<file path="src/rtl/mdu_seq.sv">
`default_nettype none
// ============================================================================
// Module   : mdu_seq
// Brief    : Iterative RV32M multiply/divide sequencer (radix-2 shift-add /
//            restoring shift-subtract). Optional macro: MDU_EARLY_OUT_EN.
// Revision : 1.0
// ============================================================================
module mdu_seq #(
  parameter int XLEN  = 32,
  parameter int CNT_W = $clog2(XLEN) + 1
) (
  input  logic            clk,
  input  logic            rst,
  input  logic            start,
  input  logic [2:0]      funct3,
  input  logic [XLEN-1:0] opa,
  input  logic [XLEN-1:0] opb,
  input  logic            flush,
  output logic            busy,
  output logic            stall,
  output logic            valid,
  output logic [XLEN-1:0] result
);

  localparam logic [1:0] C_IDLE = 2'd0;
  localparam logic [1:0] C_CALC = 2'd1;
  localparam logic [1:0] C_FIX  = 2'd2;
  localparam logic [1:0] C_DONE = 2'd3;

  localparam logic [XLEN-1:0] C_MIN = {1'b1, {(XLEN-1){1'b0}}};

  logic [1:0]        r_state, w_next;
  logic [CNT_W-1:0]  r_cnt;
  logic [2:0]        r_op;
  logic [XLEN-1:0]   r_div;
  logic [2*XLEN-1:0] r_acc;
  logic              r_neg;
  logic [XLEN-1:0]   r_result;

  // ---- operand conditioning in IDLE ----
  logic            w_is_div, w_a_signed, w_b_signed, w_sa, w_sb, w_neg_start;
  logic [XLEN-1:0] w_abs_a, w_abs_b;
  logic            w_accept, w_fast;
  logic [XLEN-1:0] w_fast_res;

  assign w_is_div    = funct3[2];
  assign w_a_signed  = w_is_div ? ~funct3[0] : (funct3 != 3'b011);
  assign w_b_signed  = w_is_div ? ~funct3[0] : ~funct3[1];
  assign w_sa        = w_a_signed & opa[XLEN-1];
  assign w_sb        = w_b_signed & opb[XLEN-1];
  assign w_abs_a     = w_sa ? -opa : opa;
  assign w_abs_b     = w_sb ? -opb : opb;
  // Remainder takes the dividend's sign; products and quotients the XOR.
  assign w_neg_start = (w_is_div & funct3[1]) ? w_sa : (w_sa ^ w_sb);
  assign w_accept    = (r_state == C_IDLE) & start & ~flush;

  always_comb begin
    w_fast     = 1'b0;
    w_fast_res = '0;
    if (w_is_div && (opb == '0)) begin
      w_fast     = 1'b1;
      w_fast_res = funct3[1] ? opa : '1;
    end else if (w_is_div && !funct3[0] && (opa == C_MIN) && (opb == '1)) begin
      w_fast     = 1'b1;
      w_fast_res = funct3[1] ? '0 : C_MIN;
    end
`ifdef MDU_EARLY_OUT_EN
    else if (!w_is_div && ((opa == '0) || (opb == '0))) begin
      w_fast     = 1'b1;
      w_fast_res = '0;
    end else if (w_is_div && (w_abs_a < w_abs_b)) begin
      w_fast     = 1'b1;
      w_fast_res = funct3[1] ? opa : '0;
    end
`endif
  end

  // ---- iteration datapath: hi half = partial product / remainder ----
  logic [XLEN:0]     w_mul_sum;
  logic [2*XLEN-1:0] w_mul_step, w_div_step;
  logic [XLEN-1:0]   w_rem_sh, w_diff;
  logic              w_ge;

  assign w_mul_sum  = {1'b0, r_acc[2*XLEN-1:XLEN]} + {1'b0, r_div};
  assign w_mul_step = r_acc[0] ? {w_mul_sum, r_acc[XLEN-1:1]}
                               : {1'b0, r_acc[2*XLEN-1:1]};

  // A set remainder MSB means the shifted value already exceeds any divisor.
  assign w_rem_sh   = {r_acc[2*XLEN-2:XLEN], r_acc[XLEN-1]};
  assign w_ge       = r_acc[2*XLEN-1] | (w_rem_sh >= r_div);
  assign w_diff     = w_rem_sh - r_div;
  assign w_div_step = w_ge ? {w_diff, r_acc[XLEN-2:0], 1'b1}
                           : {r_acc[2*XLEN-2:0], 1'b0};

  // ---- sign correction and result selection ----
  logic [2*XLEN-1:0] w_prod_fix;
  logic [XLEN-1:0]   w_q_fix, w_r_fix, w_fix_res;

  assign w_prod_fix = r_neg ? -r_acc : r_acc;
  assign w_q_fix    = r_neg ? -r_acc[XLEN-1:0] : r_acc[XLEN-1:0];
  assign w_r_fix    = r_neg ? -r_acc[2*XLEN-1:XLEN] : r_acc[2*XLEN-1:XLEN];

  always_comb begin
    w_fix_res = w_r_fix;
    case (r_op)
      3'b000:                 w_fix_res = w_prod_fix[XLEN-1:0];
      3'b001, 3'b010, 3'b011: w_fix_res = w_prod_fix[2*XLEN-1:XLEN];
      3'b100, 3'b101:         w_fix_res = w_q_fix;
      default:                w_fix_res = w_r_fix;
    endcase
  end

  // ---- FSM ----
  always_ff @(posedge clk) begin
    if (rst) r_state <= C_IDLE;
    else     r_state <= w_next;
  end

  always_comb begin
    w_next = r_state;
    if (flush) begin
      w_next = C_IDLE;
    end else begin
      case (r_state)
        C_IDLE:  if (start) w_next = w_fast ? C_DONE : C_CALC;
        C_CALC:  if (r_cnt == CNT_W'(1)) w_next = C_FIX;
        C_FIX:   w_next = C_DONE;
        default: w_next = C_IDLE;
      endcase
    end
  end

  logic w_busy;
  always_comb begin
    w_busy = (r_state == C_CALC) || (r_state == C_FIX);
    busy   = w_busy;
    stall  = w_accept | w_busy;
    valid  = (r_state == C_DONE);
    result = r_result;
  end

  always_ff @(posedge clk) begin
    if (rst) begin
      r_cnt    <= '0;
      r_op     <= '0;
      r_div    <= '0;
      r_acc    <= '0;
      r_neg    <= 1'b0;
      r_result <= '0;
    end else if (!flush) begin
      case (r_state)
        C_IDLE: if (start) begin
          r_op  <= funct3;
          r_neg <= w_neg_start;
          r_div <= w_abs_b;
          r_acc <= {{XLEN{1'b0}}, w_abs_a};
          r_cnt <= CNT_W'(XLEN);
          if (w_fast) r_result <= w_fast_res;
        end
        C_CALC: begin
          r_acc <= r_op[2] ? w_div_step : w_mul_step;
          r_cnt <= r_cnt - CNT_W'(1);
        end
        C_FIX:   r_result <= w_fix_res;
        default: ;
      endcase
    end
  end

endmodule
`default_nettype wire
</file>
<file path="config.mk">
export PLATFORM = ihp-sg13g2
export DESIGN_NAME = mdu_seq
export DESIGN_NICKNAME = d
export VERILOG_FILES = /design/src/rtl/mdu_seq.sv
export SDC_FILE = /design/constraint.sdc
export NUM_CORES = 1
export LEC_CHECK = 0
export BUFFER_PORTS_ARGS = -buffer_cell sg13g2_buf_2
export CORE_MARGIN = 22
export CORE_UTILIZATION = 30
export CTS_CLUSTER_SIZE = 5
export DETAILED_ROUTE_END_ITERATION = 10
export SETUP_SLACK_MARGIN = 0.05
export SYNTH_ARGS = -nofsm -noshare
export SYNTH_HDL_FRONTEND = slang
export SYNTH_SLANG_ARGS = --single-unit
</file>
<file path="constraint.sdc">
create_clock -name clk -period 3.5 [get_ports clk]
set_input_delay 0.875 -clock clk [delete_from_list [all_inputs] [get_ports clk]]
set_output_delay 0.875 -clock clk [all_outputs]
set_load 0.01 [all_outputs]
</file>
<file path="ihp-sg13g2_excerpts/config.mk">
# Excerpt of ihp-sg13g2/config.mk
# A value set with ?= is a default, which the design's own settings replace.
export DONT_USE_CELLS += \
sg13g2_lgcp_1 \
sg13g2_sighold \
sg13g2_slgcp_1 \
sg13g2_dfrbp_2
export IO_PLACER_V ?= Metal2
export IO_PLACER_H ?= Metal3
export CORE_MARGIN ?= 17.5
export PLACE_DENSITY ?= 0.65
export MIN_ROUTING_LAYER    ?= Metal2
export MAX_ROUTING_LAYER    ?= Metal5
</file>
<file path="ihp-sg13g2_excerpts/tech.lef">
# Excerpt of ihp-sg13g2/lef/sg13g2_tech.lef
LAYER Metal2
  TYPE ROUTING ;
  DIRECTION VERTICAL ;
  PITCH 0.48 ;
  WIDTH 0.20 ;
END Metal2
LAYER Metal3
  TYPE ROUTING ;
  DIRECTION HORIZONTAL ;
  PITCH 0.42 ;
  WIDTH 0.20 ;
END Metal3
LAYER Metal4
  TYPE ROUTING ;
  DIRECTION VERTICAL ;
  PITCH 0.48 ;
  WIDTH 0.20 ;
END Metal4
LAYER Metal5
  TYPE ROUTING ;
  DIRECTION HORIZONTAL ;
  PITCH 0.42 ;
  WIDTH 0.20 ;
END Metal5
# Excerpt of ihp-sg13g2/lef/sg13g2_stdcell.lef
SITE CoreSite
  CLASS CORE ;
  SIZE 0.48 BY 3.78 ;
END CoreSite
</file>
<file path="ihp-sg13g2_excerpts/setRC.tcl">
# Excerpt of ihp-sg13g2/setRC.tcl
# kohm/um and pF/um, for estimates until the routed wires are extracted.
set_layer_rc -layer Metal2 -resistance 2.53519E-03 -capacitance 1.69121E-04
set_layer_rc -layer Metal3 -resistance 1.54329E-03 -capacitance 1.82832E-04
set_layer_rc -layer Metal4 -resistance 6.31424E-04 -capacitance 1.66454E-04
set_layer_rc -layer Metal5 -resistance 6.84051E-04 -capacitance 8.57431E-05
set_wire_rc -signal -resistance 2.07259E-03 -capacitance 1.73072E-04
set_wire_rc -clock -resistance 2.48603E-03 -capacitance 1.44812E-04
</file>
<file path="ihp-sg13g2_excerpts/cells.lib">
/* Parts of the Liberty data used for synthesis and timing (excerpt, values as in the source). It
   holds, for a selection of cell families, the type with the most total area after synthesis (run
   1). Some cells of the worst setup path after synthesis (run 1) are included. Some of that path's
   arcs have their delay table, with only the index points near the path's slews and loads. Further
   tables are examples, with their first few index points only. Other cells, attributes and tables
   are omitted. */
/* ihp-sg13g2/lib/sg13g2_stdcell_typ_1p20V_25C.lib */
library (sg13g2_stdcell_typ_1p20V_25C) {
  delay_model : table_lookup;
  capacitive_load_unit (1,pf);
  leakage_power_unit : "1pW";
  time_unit : "1ns";
  voltage_unit : "1V";
  nom_temperature : 25;
  nom_voltage : 1.2;
  operating_conditions (sg13g2_stdcell_typ_1p20V_25C) {
    process : 1;
    temperature : 25;
    voltage : 1.2;
  }
  lu_table_template (TIMING_DELAY_7x7ds1) {
    variable_1 : input_net_transition;
    variable_2 : total_output_net_capacitance;
  }
  power_lut_template (passive_POWER_7x1ds1) {
    variable_1 : input_transition_time;
  }
  cell (sg13g2_buf_1) {
    area : 7.2576;
    cell_leakage_power : 110.317;
    pin (X) {
      direction : "output";
      function : "A";
    }
    pin (A) {
      direction : "input";
      capacitance : 0.00226339;
    }
  }
  cell (sg13g2_buf_8) {
    area : 23.5872;
    pin (X) {
      direction : "output";
      function : "A";
      timing () {
        related_pin : "A";
        timing_sense : positive_unate;
        timing_type : combinational;
        cell_rise (TIMING_DELAY_7x7ds1) {
          index_1 ("0.0186, 0.0966");
          index_2 ("0.001, 0.1872");
          values ( \
            "0.0558704, 0.128711", \
            "0.0936785, 0.167695" \
          );
        }
      }
    }
    pin (A) {
      direction : "input";
      capacitance : 0.00856578;
    }
  }
  cell (sg13g2_dfrbpq_1) {
    area : 48.9888;
    cell_leakage_power : 510.516;
    pin (Q) {
      direction : "output";
      function : "IQ";
    }
    pin (CLK) {
      direction : "input";
      capacitance : 0.00276968;
      internal_power () {
        rise_power (passive_POWER_7x1ds1) {
          index_1 ("0.0186, 0.0966, 0.174");
          values ( \
            "0.0110468, 0.0106605, 0.0106869" \
          );
        }
      }
    }
    pin (D) {
      direction : "input";
      capacitance : 0.00141962;
    }
    pin (RESET_B) {
      direction : "input";
      capacitance : 0.00508666;
    }
    ff (IQ,IQN) {
      clear : "RESET_B'";
      clocked_on : "CLK";
      next_state : "D";
    }
  }
  cell (sg13g2_nand4_1) {
    area : 10.8864;
    pin (Y) {
      direction : "output";
      function : "!(A*B*C*D)";
      timing () {
        related_pin : "D";
        timing_sense : negative_unate;
        timing_type : combinational;
        cell_fall (TIMING_DELAY_7x7ds1) {
          index_1 ("0.0186, 0.0966");
          index_2 ("0.001, 0.0234");
          values ( \
            "0.0829563, 0.26089", \
            "0.108794, 0.289985" \
          );
        }
      }
    }
    pin (A) {
      direction : "input";
      capacitance : 0.00287103;
    }
    pin (B) {
      direction : "input";
      capacitance : 0.00301034;
    }
    pin (C) {
      direction : "input";
      capacitance : 0.00302907;
    }
    pin (D) {
      direction : "input";
      capacitance : 0.00299934;
    }
  }
  cell (sg13g2_nor2_1) {
    area : 7.2576;
    cell_leakage_power : 82.9235;
    pin (Y) {
      direction : "output";
      function : "!(A+B)";
    }
    pin (A) {
      direction : "input";
      capacitance : 0.00304068;
    }
    pin (B) {
      direction : "input";
      capacitance : 0.00291906;
    }
  }
  cell (sg13g2_nor2_2) {
    area : 10.8864;
    pin (Y) {
      direction : "output";
      function : "!(A+B)";
      timing () {
        related_pin : "B";
        timing_sense : negative_unate;
        timing_type : combinational;
        cell_fall (TIMING_DELAY_7x7ds1) {
          index_1 ("0.0186, 0.0966, 0.174");
          index_2 ("0.001, 0.0234");
          values ( \
            "0.0197571, 0.0476104", \
            "0.0386333, 0.0870498", \
            "0.0485818, 0.112864" \
          );
        }
      }
    }
    pin (A) {
      direction : "input";
      capacitance : 0.00580332;
    }
    pin (B) {
      direction : "input";
      capacitance : 0.00560432;
    }
  }
  cell (sg13g2_o21ai_1) {
    area : 9.072;
    cell_leakage_power : 126.64;
    pin (Y) {
      direction : "output";
      function : "!((A1+A2)*B1)";
      timing () {
        related_pin : "A2";
        timing_sense : negative_unate;
        timing_type : combinational;
        cell_fall (TIMING_DELAY_7x7ds1) {
          index_1 ("0.0186, 0.0966, 0.174");
          index_2 ("0.001, 0.0234");
          values ( \
            "0.0393224, 0.133673", \
            "0.0625656, 0.168741", \
            "0.0752713, 0.197652" \
          );
        }
      }
    }
    pin (A1) {
      direction : "input";
      capacitance : 0.00337155;
    }
    pin (A2) {
      direction : "input";
      capacitance : 0.0033406;
    }
    pin (B1) {
      direction : "input";
      capacitance : 0.00320963;
    }
  }
  cell (sg13g2_xnor2_1) {
    area : 14.5152;
    cell_leakage_power : 194.767;
    pin (Y) {
      direction : "output";
      function : "!(A^B)";
    }
    pin (A) {
      direction : "input";
      capacitance : 0.00562179;
    }
    pin (B) {
      direction : "input";
      capacitance : 0.00508831;
    }
  }
}
</file>
# --- Yosys cells after proc, flatten, opt, wreduce, memory -nomap -nowiden ---
# Index checks and enable logic that the tools add are counted.
totals:
  ff_bits: 140
  inputBits: 71
  output_inout_bits: 35
  wordCells: 89
op_classes:
  addsub: 8
  magnitude_cmp: 1
  n_eq_ne: 15
  muxes: 29
  bitwise: 11
  n_reduce_logical: 18
op_table:
  columns: ["op", "count"]
  rows:
  - ["$mux W32", 10]
  - ["$mux W64", 5]
  - ["$neg A32 Y32", 4]
  - ["$pmux W64 S2", 1]
  - ["$pmux W32 S3", 1]
  - ["$eq A32 B32 Y1 const B", 2]
  - ["$neg A64 Y64", 1]
  - ["$pmux W32 S2", 1]
  - ["$add A32 B32 Y33", 1]
  - ["$ge A32 B32 Y1", 1]
  - ["$logic_not A32 Y1", 1]
  - ["$sub A32 B32 Y32", 1]
  - ["$pmux W6 S2", 1]
  - ["$eq A3 B2 Y1 const B", 2]
  - ["$eq A3 B3 Y1 const B", 2]
  - ["$eq A6 B1 Y1 const B", 1]
  - ["$mux W2", 3]
  - ["$mux W6", 1]
  - ["$ne A2 B2 Y1 const B", 3]
  - ["$pmux W2 S3", 1]
  - ["$reduce_and A3 Y1", 2]
  - ["$sub A6 B1 Y6 const B", 1]
  - ["$and A1 B1 Y1", 5]
  - ["$mux W1", 5]
  - ["other kinds (17)", 26]

# --- Logic depth before layout (Yosys ltp) ---
# Gate-level depths: netlist (run 1).
depth:
  word_depth: 9
  mapped_depth: 22
  depth_no_buf: 14

# --- Worst setup path before layout (run 1) ---
# OpenSTA, ideal clock, no wires.
synth_timing:
  path_kind: "input-to-reg"
  from: "input port opb[0]"
  to: "register r_result[21] (netlist: result[21])"
  setup_ns: 0.122
  t_arrival_ns: 3.206
  required_ns: 3.378
  path_slack_ns: 0.172
  stages: 21
  n_path_buf: 7
  cell_sequence: "buf_8 nor4_2 and4_1 buf_2 and4_1 buf_8 nand4_1 nor4_2 nand4_1 nor4_2 nor2b_2 buf_8 nand4_1 o21ai_1 buf_2 nor2_2 nor2b_2 buf_8 buf_16 o21ai_1 a21oi_2"
synth_via:
  elab_chain_len: 7
  word_cells_on_any_way: 13
  classes_between: "2 x eq/ne; 7 x mux; 4 x reduce/logical"
synth_lines:
  columns: ["item", "line_no", "source"]
  rows:
  - ["from (decl)", "17", "input logic [XLEN-1:0] opb,"]
  - ["$eq A32 B32 Y1", "63", "end else if (w_is_div && !funct3[0] && (opa == C_MIN) && (opb == '1)) begin"]
  - ["$logic_and A1 B1 Y1", "63", null]
  - ["$mux W32", "63", null]
  - ["$mux W32", "60", "if (w_is_div && (opb == '0)) begin"]
  - ["$mux W32", "158", "if (w_fast) r_result <= w_fast_res;"]
  - ["$mux W32", "152", "C_IDLE: if (start) begin"]
  - ["$pmux W32 S2", "151", "case (r_state)"]
  - ["to (signal assigned)", "158", null]
  - ["to (signal assigned)", "164", "C_FIX: r_result <= w_fix_res;"]
  - ["to (decl)", "38", "logic [XLEN-1:0] r_result;"]
# Parallel ways exist; a longest one is shown, timed or not. The select of a mux whose other input is x is not followed.
# A chain may end at the register's enable or synchronous reset.

# --- Worst setup path in the final report (run 1) ---
layout_timing:
  from: "input port opa[0]"
  to: "register r_result[31] (netlist: result[31])"
layout_via:
  elab_chain_len: 8
  word_cells_on_any_way: 12
  classes_between: "2 x eq/ne; 7 x mux; 3 x reduce/logical"
layout_lines:
  columns: ["item", "line_no", "source"]
  rows:
  - ["from (decl)", "16", "input logic [XLEN-1:0] opa,"]
  - ["$eq A32 B32 Y1 *", "63", null]
  - ["$logic_and A1 B1 Y1 * (2 in a row)", "63", null]
  - ["$mux W32", "63", null]
  - ["$mux W32", "60", null]
  - ["$mux W32", "158", null]
  - ["$mux W32", "152", null]
  - ["$pmux W32 S2", "151", null]
# Every way passes the cells marked *; elsewhere a longest branch is shown, timed or not. The select of a mux whose other input is x is not followed.

# --- Use of the excerpt's cells after synthesis (run 1) ---
synth_cells_by_type:
  columns: ["cell", "count", "total_area_um2"]
  rows:
  - ["dfrbpq_1", 140, 6858.4]
  - ["xnor2_1", 163, 2366.0]
  - ["nor2_1", 267, 1937.8]
  - ["buf_1", 263, 1908.7]
  - ["o21ai_1", 204, 1850.7]
  - ["nand4_1", 33, 359.3]
  - ["buf_8", 7, 165.1]
  - ["nor2_2", 7, 76.2]
  - ["types not in the excerpt (28)", 1166, 11562.9]
  - ["total", 2250, 27085.1]

# --- Worst setup path after synthesis (run 1), arc by arc ---
# OpenSTA, ideal clock, no wires.
synth_path_start:
  path_kind: "input-to-reg"
  input_arrival_ns: 0.8750
synth_path_arcs:
  columns: ["cell", "arc", "edge_in_out", "input_transition_ns", "load_pF", "cell_delay_ns"]
  rows:
  - ["buf_8", "A to X", "fall to fall", 0.0000, 0.0207, 0.0611]
  - ["nor4_2", "A to Y", "fall to rise", 0.0227, 0.0082, 0.1555]
  - ["and4_1", "D to X", "rise to rise", 0.1306, 0.0027, 0.1829]
  - ["buf_2", "A to X", "rise to rise", 0.0382, 0.0087, 0.0773]
  - ["and4_1", "D to X", "rise to rise", 0.0306, 0.0087, 0.1725]
  - ["buf_8", "A to X", "rise to rise", 0.0608, 0.0092, 0.0796]
  - ["nand4_1", "D to Y", "rise to fall", 0.0203, 0.0104, 0.1587]
  - ["nor4_2", "D to Y", "fall to rise", 0.1521, 0.0092, 0.1507]
  - ["nand4_1", "C to Y", "rise to fall", 0.1526, 0.0110, 0.2022]
  - ["nor4_2", "D to Y", "fall to rise", 0.1630, 0.0057, 0.1314]
  - ["nor2b_2", "B_N to Y", "rise to rise", 0.1269, 0.0087, 0.1493]
  - ["buf_8", "A to X", "rise to rise", 0.0562, 0.0137, 0.0791]
  - ["nand4_1", "C to Y", "rise to fall", 0.0222, 0.0119, 0.1667]
  - ["o21ai_1", "B1 to Y", "fall to rise", 0.1722, 0.0027, 0.0712]
  - ["buf_2", "A to X", "rise to rise", 0.0726, 0.0153, 0.1041]
  - ["nor2_2", "B to Y", "rise to fall", 0.0446, 0.0055, 0.0330]
  - ["nor2b_2", "A to Y", "fall to rise", 0.0256, 0.0087, 0.0557]
  - ["buf_8", "A to X", "rise to rise", 0.0553, 0.0829, 0.1059]
  - ["buf_16", "A to X", "rise to rise", 0.0552, 0.0353, 0.0804]
  - ["o21ai_1", "A2 to Y", "rise to fall", 0.0244, 0.0055, 0.0602]
  - ["a21oi_2", "B1 to Y", "fall to rise", 0.0562, 0.0014, 0.0540]
synth_path_end:
  t_arrival_ns: 3.2065
  required_ns: 3.3780
  path_slack_ns: 0.1716

==> metrics.csv, run 1 <==
metric,value,unit
Worst slew margin,69.22,%
iteration count of the initial detailed-routing pass,4,
crit path max fanout,3,
number of port buffers,105,
area growth from synthesis to final layout,13.25,%
average routed wire per standard cell,28.96,um
summed area of non-filler cells in the final layout,30680,um2
horizontal die dimension,344.5,um
Top delay family on crit path,simple AND/OR/NAND/NOR gates,
CTS sink cnt,140,
via density per instance,6.246,
routability congestion estimate,0.5014,
length of routed Metal3 wiring,34.72,mm
number of cells upsized or downsized after cts,0,
worst IR drop on VDD,0.003086,V
count of standard-cell rows,79,
fraction of final layout cells sized beyond drive strength 1,8.605,%
post-CTS clock slew at the launch and capture registers of the worst setup and hold paths,20,ps
sequential element share of the synthesized area,25.32,%
H-tree lvl count,5,
Slew Limit Fails,0,
remaining global-route overflow,0,
HP Class,reg -> reg,
total standard cell area after synthesis,27090,um2
later-pin clock latency in the skew report,300,ps
Crit. End Element,flip-flop,
die height,344.5,um
Cell variety after synth,36,
number of instances in the synthesized netlist,2250,
Power Density,190.3,nW/um2
final worst hold slack,315.6,ps
worst stage delay on the critical path,270,ps
Fill cells,6053,
number of endpoints failing setup at the final stage,0,
antenna cells,0,
number of hold buffers added after CTS,0,
Placed Cells incl. Taps,2426,
static leakage,3798,nW
TAP cells,0,
placed wire-length estimate after detailed placement,59.70,mm
master cell of the clock root buffer,sg13g2_buf_16,
"slowest stage cell, crit path",sg13g2_nand4_1,
number of nets in the finished design,2548,
overall power after layout,0.005837,W
Post-Layout Cell Count,2487,
clock buffer count from CTS,49,
Detailed Route Iter0 Violations,869,
maximum number of pins on one net before global-route repair,17,
number of remaining DRC errors,0,
failing checks,max-fanout violations,
overall fraction of global-route tracks in use,7.844,%
wire length on Metal2,33.87,mm
measured slew at the worst slew-check pin,771.9,ps
CP most frequent cell,sg13g2_nor4_2,
arrival time worst endpoint,3380,ps
first-pass GRT wire length,107.0,mm
DP Area,28390,um2
buffer count from post-CTS setup fixing,0,
clock buffer depth,3,
detailed-route wire length,72.03,mm
leading area contributor after synthesis,sg13g2_dfrbpq_1,
share of the synthesized area in the top cell type,25.32,%
yosys warns,1,
final critical-path required period,3206,ps
crit path cell chain,buf_2 -> nor4_2 -> nand4_1 -> nor4_2 -> nand4_1 -> nor4_2 -> nand3_1 -> nor4_2 -> nand2b_1 -> or2_1 -> o21ai_1 -> buf_1 -> o21ai_1 -> buf_1 -> nor4_2 -> nor2_2,
vias in the first global route,15330,
final number of hold-violating endpoints,0,
number of antenna violations at the first check in global routing,0,
total vias in the final route,15540,
"top cells by area, synth","sg13g2_dfrbpq_1 (25%), sg13g2_xnor2_1 (8.7%), sg13g2_nor2_1 (7.2%)",
Metal4 wire length,3.394,mm
launching element type of the critical path,primary input,
num ports,106,
Fin Clk Skew,10.03,ps
die area,118700,um2
number of buffers and inverters on the critical path,3,
critical path class,in -> reg,
number of nets with antenna violations after routing,0,
Placeable Area,89590,um2
required time reported for the critical path endpoint,3670,ps
CTS tree,done,
starting density of the core,30.24,%
final cycle utilization of the critical path,91.61,%
syn_area_per_cell,12.04,um2
outcome,finished with violations,
upper clock frequency limit,311.9,MHz
Max-Cap Viols,0,
"FF+latch count, synth",140,
final-layout setup total negative slack,0,ps
number of max-fanout violations in the final report,1,
setup repair after global routing missed its margin,false,
[state kept, by name, indices dropped and copies added, names as in the netlist]
signal   cells
r_acc       64
r_state      2
r_neg        1
r_op         3
r_div       32
result      32
r_cnt        6
[power by group]
group / internal [W] / switching [W]
clock: 0.00204 / 0.000757
sequential: 0.00225 / 0.0000587
combinational: 0.000284 / 0.000451
total: 0.00457 / 0.00127
[stage by stage]
| stage | util [%] | worst slack [ps] |
|---|---|---|
| 2_1_floorplan | - | 171.6 |
| 3_3_place_gp | 31.69 | 97.76 |
| 3_5_place_dp | 31.69 | 63.48 |
| 4_1_cts | 34.24 | 374.8 |
| 5_1_grt | 34.24 | 147.0 |
| 6_report | 34.24 | 293.6 |
[area by class of cell]
type                    count  area (um2)  area share (%)
repair buffers            350        2914           9.499
clock inverters            12       65.32          0.2129
flip-flops and latches    140        6858           22.36
inverters                  80       435.5           1.420
tie cells                 140        1016           3.312
multi-input cells        1716       17160           55.95
clock buffers              49        2223           7.246
[cell usage after synthesis, drive strengths merged]
master / count
mux2: 34
and3: 7
buf: 313
inv: 80
xor2: 55
a21o: 30
or4: 9
o21ai: 204
a221oi: 41
nand2b: 66
nand2: 229
tiehi: 1
nor2b: 40
dfrbpq: 140
and4: 6
nand3b: 8
nand3: 55
xnor2: 163
and2: 29
a22oi: 56
nor4: 45
a21oi: 211
nand4: 33
nor3: 80
nor2: 274
or3: 8
or2: 33
[worst paths after layout]
| kind | start | endpoint | slack (ps) | cells after the start |
|---|---|---|---|---|
| max reg2reg | r_acc[33] | r_acc[35] | 360 | 17 |
| min | r_cnt[4] | r_cnt[4] | 320 | 2 |
| min reg2reg | r_cnt[4] | r_cnt[4] | 320 | 2 |
| max | opa[0] | result[31] | 290 | 16 |
[worst register-to-register path, stage delays in order, from the launching register on]
cell             delay [ps]
sg13g2_dfrbpq_1         230
sg13g2_buf_2            160
sg13g2_nor2b_1          110
sg13g2_nor3_1           100
sg13g2_a221oi_1         100
sg13g2_a21oi_1          320
sg13g2_nand4_1          380
sg13g2_and3_1           190
sg13g2_or4_1            260
sg13g2_and4_1           140
sg13g2_nor4_1           160
sg13g2_or4_1            170
sg13g2_buf_2            170
sg13g2_buf_2            170
sg13g2_nor2_1            70
sg13g2_xnor2_1           80
sg13g2_a21oi_1           80
sg13g2_a21o_1           110
[placed cells by master, fill, tap and decap left out, types with 56 or more instances in the layout]
master and count:
sg13g2_buf_2 112, sg13g2_nand2b_1 66, sg13g2_nand2_1 229, sg13g2_tiehi 140
sg13g2_nor2_1 267, sg13g2_nor3_1 79, sg13g2_a22oi_1 56, sg13g2_dfrbpq_1 140
sg13g2_buf_1 227, sg13g2_a21oi_1 190, sg13g2_o21ai_1 204, sg13g2_xnor2_1 163
sg13g2_inv_1 92
[layer usage]
layer | share of wire, % | track usage [%]
Metal3 | 48 | 13.65
Metal5 | 0.068 | 0
Metal2 | 47 | 18.05
Metal4 | 4.7 | 0.09375
[cells by family after synthesis]
logic type | share of synthesized area, %
AND/OR/NAND/NOR | 29.23
AO/OA/AOI/OAI | 20.17
buffers and inverters | 11.29
XOR/XNOR | 11.68
flip-flops | 25.32
multiplexers | 2.278
other | 0.02680
(Power assumes the default switching activity.)
==> run 2: changes to the inputs <==
Settings changed: PLACE_DENSITY from default to 0.51.
==> run 2 against run 1 <==
Net effect:
- fmax down 2.1%
- critical path depth up 2
- setup slack worse by 69 ps
- critical endpoint is now result[23]
- clock power about the same
- clock skew up 20 ps
- sequential share of layout area about the same
- design area about the same
- sequential power about the same
- flip-flop and latch count unchanged
- highest routed layer unchanged
- the flow still finishes with violations (max-fanout violations)
==> metrics.csv, run 2 (synthesis gave the netlist of run 1 again) <==
metric,value,unit
master cell of the clock root buffer,sg13g2_buf_16,
setup repair after global routing missed its margin,false,
number of endpoints failing setup at the final stage,0,
H-tree lvl count,5,
"most common cell after layout, fill and taps aside",sg13g2_nor2_1,
crit path cell chain,buf_2 -> nor4_2 -> buf_2 -> nand4_1 -> nor4_2 -> nand4_1 -> nor4_2 -> nand3_1 -> nor4_2 -> nand2b_1 -> or2_1 -> o21ai_1 -> buf_1 -> o21ai_1 -> buf_4 -> a21oi_1 -> a21oi_1 -> nor2_1,
number of nets in the finished design,2561,
"slowest stage cell, crit path",sg13g2_nand4_1,
worst reg2reg endpoint,r_acc[59],
crit path max fanout,5,
Post-Layout Cell Count,2500,
iteration count of the initial detailed-routing pass,6,
required time reported for the critical path endpoint,3660,ps
most flop-heavy register,r_acc,
Fin Clk Skew,29.89,ps
fraction of final layout cells sized beyond drive strength 1,8.680,%
CTS tree,done,
most frequent cells in the layout,"sg13g2_nor2_1 (267), sg13g2_buf_1 (237), sg13g2_nand2_1 (229)",
maximum number of pins on one net before global-route repair,17,
critical path class,in -> reg,
starting density of the core,30.24,%
clock buffer depth,3,
final number of hold-violating endpoints,0,
Placed Cells incl. Taps,2436,
via density per instance,6.256,
Power Density,191.0,nW/um2
antenna cells,0,
detailed-route wire length,76.14,mm
placed wire-length estimate after detailed placement,63.39,mm
number of max-fanout violations in the final report,1,
worst stage delay on the critical path,250,ps
overall fraction of global-route tracks in use,8.425,%
outcome,finished with violations,
buffer count from post-CTS setup fixing,0,
measured slew at the worst slew-check pin,491.5,ps
clock buffer count from CTS,49,
number of remaining DRC errors,0,
final-layout setup total negative slack,0,ps
number of hold buffers added after CTS,0,
post-CTS clock slew at the launch and capture registers of the worst setup and hold paths,20,ps
CP most frequent cell,sg13g2_nor4_2,
final worst hold slack,312.8,ps
worst hold endpoint,r_op[0],
final critical-path required period,3276,ps
upper clock frequency limit,305.3,MHz
Max-Cap Viols,0,
Crit. End Element,flip-flop,
vias in the first global route,15830,
area growth from synthesis to final layout,13.29,%
arrival time worst endpoint,3440,ps
worst IR drop on VDD,0.006682,V
Placeable Area,89590,um2
max FFs per register,64,
number of port buffers,105,
average routed wire per standard cell,30.46,um
Worst R2R Path Depth,15,
first-pass GRT wire length,114.1,mm
static leakage,3797,nW
RR Startpoint,r_div[0],
die area,118700,um2
beginning of the worst hold path,r_op[0],
later-pin clock latency in the skew report,320,ps
number of antenna violations at the first check in global routing,0,
CTS sink cnt,140,
number of cells upsized or downsized after cts,0,
count of standard-cell rows,79,
routability congestion estimate,0.4988,
final cycle utilization of the critical path,93.59,%
Worst slew margin,80.40,%
setup slack of the worst register-to-register path,410,ps
worst hold path cell count,2,
Detailed Route Iter0 Violations,919,
Fill cells,6047,
failing checks,max-fanout violations,
Slew Limit Fails,0,
launching element type of the critical path,primary input,
TAP cells,0,
number of nets with antenna violations after routing,0,
remaining global-route overflow,0,
num ports,106,
horizontal die dimension,344.5,um
overall power after layout,0.005861,W
HP Class,reg -> reg,
total vias in the final route,15640,
die height,344.5,um
-- run 2: cell type report --
cell class	instances	area, um2	share of cell area, %
Clock inverter	12	65.32	0.2129
Sequential cell	140	6858	22.35
Clock buffer	49	2223	7.243
Multi-Input combinational cell	1716	17160	55.93
Timing Repair Buffer	363	2925	9.531
Inverter	80	435.5	1.419
Tie cell	140	1016	3.311
-- run 2: metal layers --
metal / vias up / part of all wire [%] / track usage [%] / wire, um
Metal1: 7971 / - / - / -
Metal2: 7253 / 48 / 19.65 / 36880
Metal3: 412 / 47 / 14.38 / 36160
Metal4: 4 / 4.1 / 0.1875 / 3088
Metal5: - / 0.025 / 0 / 19
-- run 2: per-stage QoR --
stage / util, % / setup slack (ps) / area (um2)
6_report: 34.25 / 224.4 / 30690
5_1_grt: 34.25 / 56.14 / 30690
4_1_cts: 34.23 / 282.3 / 30670
3_5_place_dp: 31.68 / -42.47 / 28380
3_3_place_gp: 31.68 / 72.11 / 28380
2_1_floorplan: - / 171.6 / 28100
-- run 2: how the worst max path moves through the flow --
stage / cells past startpoint / end / start
2_1_floorplan: 21 / result[21] / opb[0]
3_3_place_gp: 18 / result[25] / opa[0]
3_5_place_dp: 18 / result[19] / opa[0]
4_1_cts: 18 / result[23] / opa[0]
5_1_grt: 18 / result[23] / opa[0]
6_report: 18 / result[23] / opa[0]
-- run 2: report_power, final --
| part | switching [W] | internal [W] |
|---|---|---|
| Sequential | 0.0000594 | 0.00225 |
| Clock | 0.000771 | 0.00204 |
| Combinational | 0.000458 | 0.000285 |
-- run 2: worst max-delay path, delay by kind of cell --
kind	cells	cell delay, ps
buf+inv	4	520
compound gates	4	450
simple gates	10	1600
==> run 3: changes to the inputs <==
Settings changed: ABC_AREA from default to 1.
==> run 3 against run 2 <==
Net effect:
- the run ends with max-fanout violations, negative setup slack unresolved
- wire length is 0.35% higher
- combinational power is 12% higher
- setup slack worse by 890 ps
- critical path depth is 30 higher
- first-iteration DRC count is 0.33% higher
==> metrics.csv, run 3 <==
metric,value,unit
number of instances in the synthesized netlist,2336,
"slowest stage cell, crit path",sg13g2_nor4_2,
average routed wire per standard cell,26.11,um
overall fraction of global-route tracks in use,8.490,%
arrival time worst endpoint,4330,ps
crit path max fanout,2,
fraction of final layout cells sized beyond drive strength 1,14.42,%
TAP cells,0,
master cell of the clock root buffer,sg13g2_buf_16,
worst IR drop on VDD,0.004440,V
placed wire-length estimate after detailed placement,62.30,mm
worst stage delay on the critical path,180,ps
ys flop type,sg13g2_dfrbpq_1,
Max-Cap Viols,0,
Worst slew margin,83.19,%
number of buffers and inverters on the critical path,41,
via density per instance,5.824,
share of the synthesized area in the top cell type,26.46,%
die area,114200,um2
total vias in the final route,17040,
detailed-route wire length,76.41,mm
Top delay family on crit path,buffers and inverters,
final worst hold slack,323.8,ps
vias in the first global route,16320,
Metal3 capacity usage during global routing,14.01,%
clock buffer count from CTS,49,
failing checks,"max-fanout violations, negative setup slack",
area occupied by multi-input gates,16210,um2
Post-Place Worst Slack,-839.5,ps
post-CTS clock slew at the launch and capture registers of the worst setup and hold paths,20,ps
launching element type of the critical path,primary input,
count of standard-cell rows,77,
final-layout setup total negative slack,-18480,ps
critical path class,in -> reg,
number of endpoints failing setup at the final stage,37,
Detailed Route Iter0 Violations,922,
Fin Clk Skew,5.703,ps
yosys warns,1,
fraction of power consumed by combinational cells,14.0,%
number of nets in the finished design,2987,
switching power summed over all nets,0.001330,W
length of routed Metal3 wiring,34.22,mm
iteration count of the initial detailed-routing pass,5,
syn_area_per_cell,11.10,um2
number of antenna violations at the first check in global routing,0,
most frequent cell after synthesis,sg13g2_nand2_1,
Cell variety after synth,39,
CTS tree,done,
CP most frequent cell,sg13g2_buf_1,
Sequential Power Share,38.9,%
Worst Slack Setup Final,-662.4,ps
Slew Limit Fails,0,
static leakage,3391,nW
most flop-heavy register,r_acc,
area growth from synthesis to final layout,28.73,%
Crit. End Element,flip-flop,
clock share of power,47.0,%
routability congestion estimate,0.4943,
total standard cell area after synthesis,25920,um2
number of max-fanout violations in the final report,1,
measured slew at the worst slew-check pin,421.6,ps
Pint,0.004608,W
Power Density,178.1,nW/um2
outcome,finished with violations,
"FF+latch count, synth",140,
antenna cells,0,
later-pin clock latency in the skew report,300,ps
required time reported for the critical path endpoint,3670,ps
final number of hold-violating endpoints,0,
setup repair after global routing missed its margin,true,
overall power after layout,0.005942,W
final cycle utilization of the critical path,118.9,%
horizontal die dimension,338.0,um
summed area of non-filler cells in the final layout,33370,um2
leading cell types by count after synthesis,"sg13g2_nand2_1 (440), sg13g2_a21oi_1 (280), sg13g2_inv_1 (240), sg13g2_nor2_1 (240), sg13g2_o21ai_1 (217)",
die height,338.0,um
DP Area,28930,um2
fraction of power spent switching nets,22.39,%
clock buffer depth,3,
upper clock frequency limit,240.2,MHz
max FFs per register,64,
global routing usage on Metal2,20.56,%
most frequent cells in the layout,"sg13g2_buf_1 (433), sg13g2_nand2_1 (367), sg13g2_a21oi_1 (262)",
Fill cells,5779,
number of port buffers,105,
number of hold buffers added after CTS,0,
first-pass GRT wire length,112.4,mm
CTS sink cnt,140,
most crowded layer after global routing,Metal2,
Placeable Area,85500,um2
sequential element share of the synthesized area,26.46,%
"top cells by area, synth","sg13g2_dfrbpq_1 (26%), sg13g2_nand2_1 (12%), sg13g2_a21oi_1 (9.8%)",
routing usage on Metal4,0.03004,%
leading area contributor after synthesis,sg13g2_dfrbpq_1,
Metal4 wire length,2.780,mm
final critical-path required period,4162,ps
area taken by flip-flops and latches,6871,um2
remaining global-route overflow,0,
maximum number of pins on one net before global-route repair,17,
H-tree lvl count,5,
number of remaining DRC errors,0,
"most common cell after layout, fill and taps aside",sg13g2_buf_1,
number of nets with antenna violations after routing,0,
starting density of the core,30.32,%
num ports,106,
HP Class,reg -> reg,
wire length on Metal2,39.37,mm
[run 3: cell types whose count changed after synthesis, moves of 32 or more]
cell            delta
sg13g2_nand2_1   +211
sg13g2_mux2_1     -34
sg13g2_a21oi_1    +90
sg13g2_inv_1     +160
sg13g2_or2_1      -32
sg13g2_nor3_1     -44
sg13g2_xnor2_1    -98
sg13g2_buf_1     -100
sg13g2_nand3_1   +113
[run 3: logic make-up after synthesis]
group           Yosys count  share of synthesized area (%)
xor+xnor                 92                          5.152
buf+inv                 458                          13.11
compound gates          605                          22.63
flops                   140                          26.46
simple gates           1040                          32.62
other cells               1                        0.02800
[run 3: stage by stage]
| step | utilization (%) | instances |
|---|---|---|
| 2_1_floorplan | - | 2475 |
| 3_3_place_gp | 33.84 | 2728 |
| 3_5_place_dp | 33.84 | 2728 |
| 4_1_cts | 36.75 | 2810 |
| 5_1_grt | 39.03 | 2926 |
| 6_report | 39.03 | 2926 |
[run 3: timing repair]
| action | CTS | global route |
|---|---|---|
| resized for setup | 16 | 180 |
| pin swaps | 7 | 80 |
| cloned | 0 | 0 |
| setup buffers | 21 | 117 |
| setup endpoints to repair | 64 | 72 |
[run 3: worst paths after layout]
check	from	to	slack, ps	cells past startpoint
worst max-delay path	opb[2]	r_div[8]	-660	48
worst min-delay path	r_cnt[0]	r_cnt[0]	320	1
worst max register to register	r_acc[1]	result[29]	-110	39
worst min register to register	r_cnt[0]	r_cnt[0]	320	1
[run 3: layout make-up]
type	count	area share (%)
multi-input combinational	1737	48.58
sequential	140	20.59
timing repair buffer	596	16.45
clock buffer	49	6.660
inverter	252	4.480
tie	140	3.045
clock inverter	12	0.1957
[run 3: per-layer routing]
layer   part of all wire (%)  up-vias
Metal5                 0.046        -
Metal4                   3.6        2
Metal3                    45      434
Metal2                    52     7770
Metal1                     -     8835
[run 3: worst register-to-register path: cells and delay by family, from the launching register on]
family | cells | stage delay, ps
flops | 1 | 220
simple gates | 32 | 2800
compound gates | 4 | 350
buf+inv | 3 | 110
[run 3: power groups by stage]
stage	clock network (W)	logic, W	registers (W)
3_5_place_dp	0	0.000775	0.00233
4_1_cts	0.00282	0.000781	0.00231
3_3_place_gp	0	0.000765	0.00233
5_1_grt	0.00289	0.000932	0.00232
2_1_floorplan	0	0.000548	0.00229
6_report	0.00279	0.000835	0.00231
